==> config.mk <==
export PLATFORM = ihp-sg13g2
export DESIGN_NAME = logic_accum_unit
export DESIGN_NICKNAME = d
export VERILOG_FILES = /design/src/rtl/logic_accum_unit.sv
export SDC_FILE = /design/constraint.sdc
export NUM_CORES = 1
export LEC_CHECK = 0
export ABC_AREA = 0
export ABC_CLOCK_PERIOD_IN_PS = 5010
export BUFFER_PORTS_ARGS = -buffer_cell sg13g2_buf_2
export CORE_UTILIZATION = 62
export DETAILED_ROUTE_END_ITERATION = 6
export PLACE_DENSITY = 0.88
export SKIP_LAST_GASP = 1
export SYNTH_ARGS = -nofsm -noshare
export SYNTH_HDL_FRONTEND = slang
export SYNTH_SLANG_ARGS = --single-unit
==> constraint.sdc <==
create_clock -name clk -period 5.01 [get_ports clk]
set_clock_uncertainty 0.1 [all_clocks]
set_input_delay 0.501 -clock clk [delete_from_list [all_inputs] [get_ports clk]]
set_output_delay 0.501 -clock clk [all_outputs]
set_load 0.005 [all_outputs]
==> src/rtl/logic_accum_unit.sv <==
// logic_accum_unit: registered bitwise logic unit with valid/ready handshakes
// on both sides, an optional accumulator used as operand B with write-back,
// and result flags (parity, zero, population count) registered alongside y.
module logic_accum_unit #(
   parameter int WIDTH = 16,
   parameter int CW    = $clog2(WIDTH + 1)
) (
   input  logic             clk,
   input  logic             rst_n,
   input  logic             in_valid,
   output logic             in_ready,
   input  logic [2:0]       op,
   input  logic [WIDTH-1:0] a,
   input  logic [WIDTH-1:0] b,
   input  logic             acc_mode,
   input  logic             acc_clr,
   output logic             out_valid,
   input  logic             out_ready,
   output logic [WIDTH-1:0] y,
   output logic             parity,
   output logic             zero,
   output logic [CW-1:0]    ones
);

   localparam logic [2:0] OP_AND  = 3'b000;
   localparam logic [2:0] OP_OR   = 3'b001;
   localparam logic [2:0] OP_XOR  = 3'b010;
   localparam logic [2:0] OP_NAND = 3'b011;
   localparam logic [2:0] OP_NOR  = 3'b100;
   localparam logic [2:0] OP_XNOR = 3'b101;
   localparam logic [2:0] OP_NOTA = 3'b110;
   localparam logic [2:0] OP_PASS = 3'b111;

   logic             out_valid_reg;
   logic [WIDTH-1:0] y_reg;
   logic             parity_reg;
   logic             zero_reg;
   logic [CW-1:0]    ones_reg;
   logic [WIDTH-1:0] acc_reg;

   logic             in_xfer;
   logic [WIDTH-1:0] opb;
   logic [WIDTH-1:0] result_next;
   logic             parity_next;
   logic             zero_next;
   logic [CW-1:0]    ones_next;

   // The stage can take a new operand set when it is empty or its current
   // result leaves this same cycle; depends only on state and out_ready.
   assign in_ready = !out_valid_reg || out_ready;
   assign in_xfer  = in_valid && in_ready;

   // Operand B comes from the accumulator in accumulate mode. The value used
   // is the register content before any clear at this edge.
   assign opb = acc_mode ? acc_reg : b;

   // One bitwise slice per result bit; all ops are purely per-bit.
   generate
      for (genvar gi = 0; gi < WIDTH; gi++) begin : g_bit
         // Per-bit operation select
         always_comb begin
            result_next[gi] = 1'b0;
            case (op)
               OP_AND:  result_next[gi] =   a[gi] & opb[gi];
               OP_OR:   result_next[gi] =   a[gi] | opb[gi];
               OP_XOR:  result_next[gi] =   a[gi] ^ opb[gi];
               OP_NAND: result_next[gi] = ~(a[gi] & opb[gi]);
               OP_NOR:  result_next[gi] = ~(a[gi] | opb[gi]);
               OP_XNOR: result_next[gi] = ~(a[gi] ^ opb[gi]);
               OP_NOTA: result_next[gi] =  ~a[gi];
               OP_PASS: result_next[gi] =   a[gi];
               default: result_next[gi] = 1'b0;
            endcase
         end
      end
   endgenerate

   // Flags are computed from the next result so they can be registered in
   // lockstep with y and never disagree with it.
   always_comb begin
      parity_next = ^result_next;
      zero_next   = (result_next == '0);
      ones_next   = '0;
      for (int i = 0; i < WIDTH; i++) begin
         ones_next = ones_next + CW'(result_next[i]);
      end
   end

   // Output stage: load on input transfer, otherwise drop valid once taken.
   always_ff @(posedge clk or negedge rst_n) begin
      if (!rst_n) begin
         out_valid_reg <= 1'b0;
         y_reg         <= '0;
         parity_reg    <= 1'b0;
         zero_reg      <= 1'b1;
         ones_reg      <= '0;
      end else if (in_xfer) begin
         out_valid_reg <= 1'b1;
         y_reg         <= result_next;
         parity_reg    <= parity_next;
         zero_reg      <= zero_next;
         ones_reg      <= ones_next;
      end else if (out_ready) begin
         out_valid_reg <= 1'b0;
      end
   end

   // Accumulator: clear wins over write-back; plain-mode transfers leave it alone.
   always_ff @(posedge clk or negedge rst_n) begin
      if (!rst_n) begin
         acc_reg <= '0;
      end else if (acc_clr) begin
         acc_reg <= '0;
      end else if (in_xfer && acc_mode) begin
         acc_reg <= result_next;
      end
   end

   assign out_valid = out_valid_reg;
   assign y         = y_reg;
   assign parity    = parity_reg;
   assign zero      = zero_reg;
   assign ones      = ones_reg;

endmodule

# == After elaboration in Yosys (flattened, before gate mapping) ==
# Cells that the tools add are included.
# W data, S select, Z words.
# classes
eq_ne,7
muxes,21
n_reduce_logical,9
add_sub_neg,15
bitwise,112
# op_table
operator,count
$pmux W1 S8,16
$not A1 Y1,64
$add A5 B1 Y5,11
$mux W16,3
$and A1 B1 Y1,16
$logic_not A16 Y1,1
$or A1 B1 Y1,16
$reduce_xor A16 Y1,1
$xor A1 B1 Y1,16
$eq A3 B3 Y1 const B,4
$eq A3 B2 Y1 const B,2
$add A4 B1 Y5,1
$add A3 B1 Y4,1
$reduce_bool A2 Y1,2
$add A2 B1 Y3,1
$eq A3 B1 Y1 const B,1
$logic_not A3 Y1,1
$add A1 B1 Y2,1
$logic_and A1 B1 Y1,2
$mux W1,2
$logic_not A1 Y1,1
$logic_or A1 B1 Y1,1
# word_totals
in_bits,41
regBits,40

# == Logic depth before layout (Yosys ltp) ==
# depth
word_depth,19
depth_mapped,17
depth_no_buf,13

# == Worst setup path after synthesis ==
# Ideal clock, no wire load.
# synth_path
kind,input-to-reg
from,input port acc_mode
to,"register ones_reg[3], in the netlist ones[3]"
slack_ns,2.212
path_stages,16
t_required_ns,4.783
arrival_ns,2.571
n_path_buf,3
cell_sequence,buf_16 -> mux2_1 -> buf_4 -> mux2_1 -> or4_1 -> and2_1 -> buf_2 -> xnor2_1 -> xnor2_1 -> xnor2_1 -> a221oi_1 -> and4_1 -> nor2_2 -> a221oi_1 -> and4_1 -> nor4_2
# synth_via
elab_chain_cells,19
word_cells_on_any_way,128
classes_between,add/sub (15); mux (17); bitwise (96)
# synth_rtl
element,line_no,text
start: declaration,15,"input logic acc_mode,"
$mux W16 *,55,assign opb = acc_mode ? acc_reg : b;
"$xor A1 B1 Y1, or another cell as far along","66, 69",
"$not A1 Y1, on equally long branches","69, 67, 68",
$pmux W1 S8,63,case (op)
$add A1 B1 Y2,85,ones_next = ones_next + CW'(result_next[i]);
$add A2 B1 Y3,85,
$add A3 B1 Y4,85,
$add A4 B1 Y5,85,
$add A5 B1 Y5 (10 in series),85,
$add A5 B1 Y5 *,85,
end signal: assignment,102,ones_reg <= ones_next;
end: declaration,38,logic [CW-1:0] ones_reg;
# Every way passes the cells marked *; elsewhere a longest branch is shown, timed or not.
# A chain may end at the register's enable or synchronous reset.

# == Worst setup path in the final report ==
# Ends and elaborated chain as after synthesis.

==> qor.csv <==
stage,metric,value,unit
synthesis,sequential area share after synthesis,29.5,%
timing,final setup violation count,0,
setup_path,Worst Path Max Fanout,8,
timing,worst setup margin,1.62,ns
die,initial core utilization,64.7,%
clocking,post-cts sizing count,0,
clocking,clk sink count,39,
grt,first-pass GRT wire length,22000,um
grt,total track usage,9.78,%
grt,vias in the first global route,3497,
synthesis,largest family of logic cells by synthesized area,simple AND/OR/NAND/NOR gates,
synthesis,compound-cell area share of the yosys netlist,21.4,%
placement,dpl ws,1.42,ns
setup_path,CP required,5.00,ns
clocking,CTS Hold Bufs,0,
timing,actual slew at the worst max-slew pin,0.444,ns
clocking,CTS tree,built,
placement,placed inst area,6830,sq um
die,Die X,137,um
die,Rows,26,
detailed_routing,Routed WL per cell,24.8,um
timing,crit path time final,3.39,ns
detailed_routing,Final ANT Viol Nets,0,
cells_and_area,share of layout cells above drive strength 1,15.2,%
power_and_ir_drop,Max VDD drop,2.37,mV
timing,TNS Setup,0,ns
worst_hold_path,Worst Hold Class,reg -> reg,
clocking,clk root buf,buf_4,
die,IO Pins,66,
setup_path,crit path max-delay cell type,a221oi_1,
setup_path,FF-to-FF Start,acc_reg[1],
cells_and_area,Final Util,69.6,%
placement,Placer Congestion,0.510,
detailed_routing,drt total wl,13600,um
clocking,H-tree depth,3,
power_and_ir_drop,Clk network pwr share,13.6,%
die,Core Box Area,10000,sq um
power_and_ir_drop,Tot Pwr,0.000998,W
synthesis,Synth Register Bits,39,
timing,Final Max Tran Viols,0,
power_and_ir_drop,cell internal pwr,0.000700,W
die,die height,137,um
synthesis,Synth cell types,35,
clocking,CTS Buf Count,9,
timing,final worst-path cycle share,67.7,%
power_and_ir_drop,leakage,223,nW
flow_run,Max Cap Viol,0,
timing,max_slew headroom,82.3,%
die,Die Area,18800,sq um
synthesis,Netlist Area Pre-Place,6480,sq um
detailed_routing,number of remaining DRC errors,0,
power_and_ir_drop,Sw Pwr,0.000298,W
timing,final hold violations,0,
synthesis,simple-gate share of the synthesized area,27.8,%
worst_hold_path,hold_sp,ones[1],
cells_and_area,Layout Area Growth over Synthesis,7.51,%
detailed_routing,DR iter-0 viols,361,
synthesis,post-synthesis xor/xnor area fraction,4.48,%
placement,DPL Wire Length,10900,um
power_and_ir_drop,Sw Ratio,29.8,%
setup_path,WP data arrival,3.38,ns
outcome,run status,"complete, no violations",
detailed_routing,drt pass-1 iters,5,
cells_and_area,post-layout instance area,6960,sq um
detailed_routing,vias,3686,
clocking,clock transition at the registers of the reported paths,0.04,ns
synthesis,Synth Instances,487,
grt,Overflow after GRT,0,
synthesis,Synth warnings,1,
setup_path,crit end category,flip-flop,
grt,initial antenna violation count,0,
power_and_ir_drop,Comb power frac,37.3,%
cells_and_area,fin nets,589,
synthesis,syn_nets,528,
timing,RSZ-0062 raised after global routing,no,
timing,pins over their fanout limit,0,
cells_and_area,# fillers,517,
detailed_routing,vias per inst,6.74,
clocking,worst-skew pair later-pin latency,0.23,ns
power_and_ir_drop,Seq pwr share,49.1,%
die,tap cells,0,
setup_path,CP most frequent cell,xnor2_1,
setup_path,Worst setup startpoint,acc_mode,
synthesis,Syn Area/Cell,13.3,sq um
setup_path,CP Launch Type,input port,
placement,input/output buffers,65,
setup_path,Worst path max stage delay,0.35,ns
setup_path,CP Class,in -> reg,
timing,Fmax achieved,295,MHz
cells_and_area,ant diodes,0,
power_and_ir_drop,pwr dens,143,nW/um^2
clocking,clock tree buffer depth,2,
synthesis,mux share of post-synthesis cell area,7.31,%
setup_path,CP cell instances,"buf_2, buf_1, buf_1, mux2_1, a21o_1, a221oi_1, a22oi_1, xnor2_1, xnor2_1, xnor2_1, o21ai_1, nand2_1, a221oi_1, nor4_2, nor4_2",
grt,largest net degree at the start of global routing,9,
clocking,Post-CTS Setup Repair Bufs,0,
==> worst paths after layout <==
kind / endpoint / slack [ns] / depth (start not counted)
worst max-delay path: ones[3] / 1.62 / 15
worst min-delay path: ones[1] / 0.18 / 2
worst max register to register: ones[3] / 2.11 / 13
worst min register to register: ones[1] / 0.18 / 2
max in group asynchronous: y[15] / 3.88 / 3
min in group asynchronous: y[13] / 0.41 / 1
==> synthesized netlist by cell type, drive strengths merged <==
master	count	share of area, %
nor4	10	2.2
a21o	13	2.5
nand4	4	0.67
and2	13	1.8
nand2	54	6.1
dfrbpq	39	30
a21oi	33	4.8
mux2	26	7.3
nor2	36	4.1
and4	3	0.67
a22oi	12	2.0
xnor2	13	2.9
buf	53	8.0
nand3b	5	0.98
nor3	33	4.6
or2	11	1.5
nor2b	3	0.42
or3	3	0.59
and3	10	2.0
xor2	7	1.6
or4	2	0.45
nand3	6	0.84
o21ai	54	7.6
inv	18	1.5
a221oi	20	4.5
nand2b	6	0.84
==> layout make-up <==
| type | count | area (sq um) | share of cell area (%) |
|---|---|---|---|
| multi-input cells | 377 | 3950 | 56.7 |
| inverters | 18 | 99.8 | 1.43 |
| flip-flops and latches | 39 | 1910 | 27.4 |
| repair buffers | 103 | 865 | 12.4 |
| clock inverters | 1 | 5.44 | 0.0782 |
| clock buffers | 9 | 131 | 1.88 |
==> kinds of logic after synthesis <==
logic type	after synthesis
and+or+nand+nor	199
buffers and inverters	71
xor gates and xnor gates	20
AOI/OAI and AO/OA	132
muxes	26
DFF	39
==> per-layer routing <==
layer / vias up / global-route usage (%) / routed length, um
Metal1: 1862 / - / -
Metal2: 1687 / 26.6 / 7340
Metal3: 135 / 13.9 / 5580
Metal4: 2 / 0.294 / 675
Metal5: - / 0 / 2
==> metrics by stage <==
stage               cells  hold WS [ns]
floorplan             487         0.163
global placement      537         0.172
detailed placement    537         0.176
CTS                   547         0.189
global route          547         0.203
finish                547         0.184
==> layout by cell type, fill, tap and decap left out, types with 6 or more instances in the layout <==
cell and count:
and3_1 10, nor4_1 7, a221oi_1 20, buf_2 65, buf_4 9, nand2b_1 6
dfrbpq_1 39, mux2_1 25, a21oi_1 31, a22oi_1 12, and2_1 13, nor3_1 33
a21o_1 13, xnor2_1 13, nor2_1 34, buf_1 38, nand2_1 54, nand3_1 6
or2_1 11, inv_1 18, o21ai_1 54, xor2_1 7
==> power groups by stage <==
stage | Sequential, W | Combinational, W | Clock [W]
after floorplan | 0.000493 | 0.000275 | 0
after global placement | 0.000494 | 0.000348 | 0
after detailed placement | 0.000495 | 0.000367 | 0
after CTS | 0.000490 | 0.000369 | 0.000138
after global routing | 0.000493 | 0.000412 | 0.000151
final | 0.000490 | 0.000372 | 0.000136
==> worst max-delay path, delay by kind of cell <==
family                 cells  cell delay, ns
AND/OR/NAND/NOR            3            0.40
multiplexers               1            0.28
buffers and inverters      3            0.55
XOR/XNOR                   3            0.67
AO/OA/AOI/OAI              5            1.00
Power figures use the tool's default switching activity.
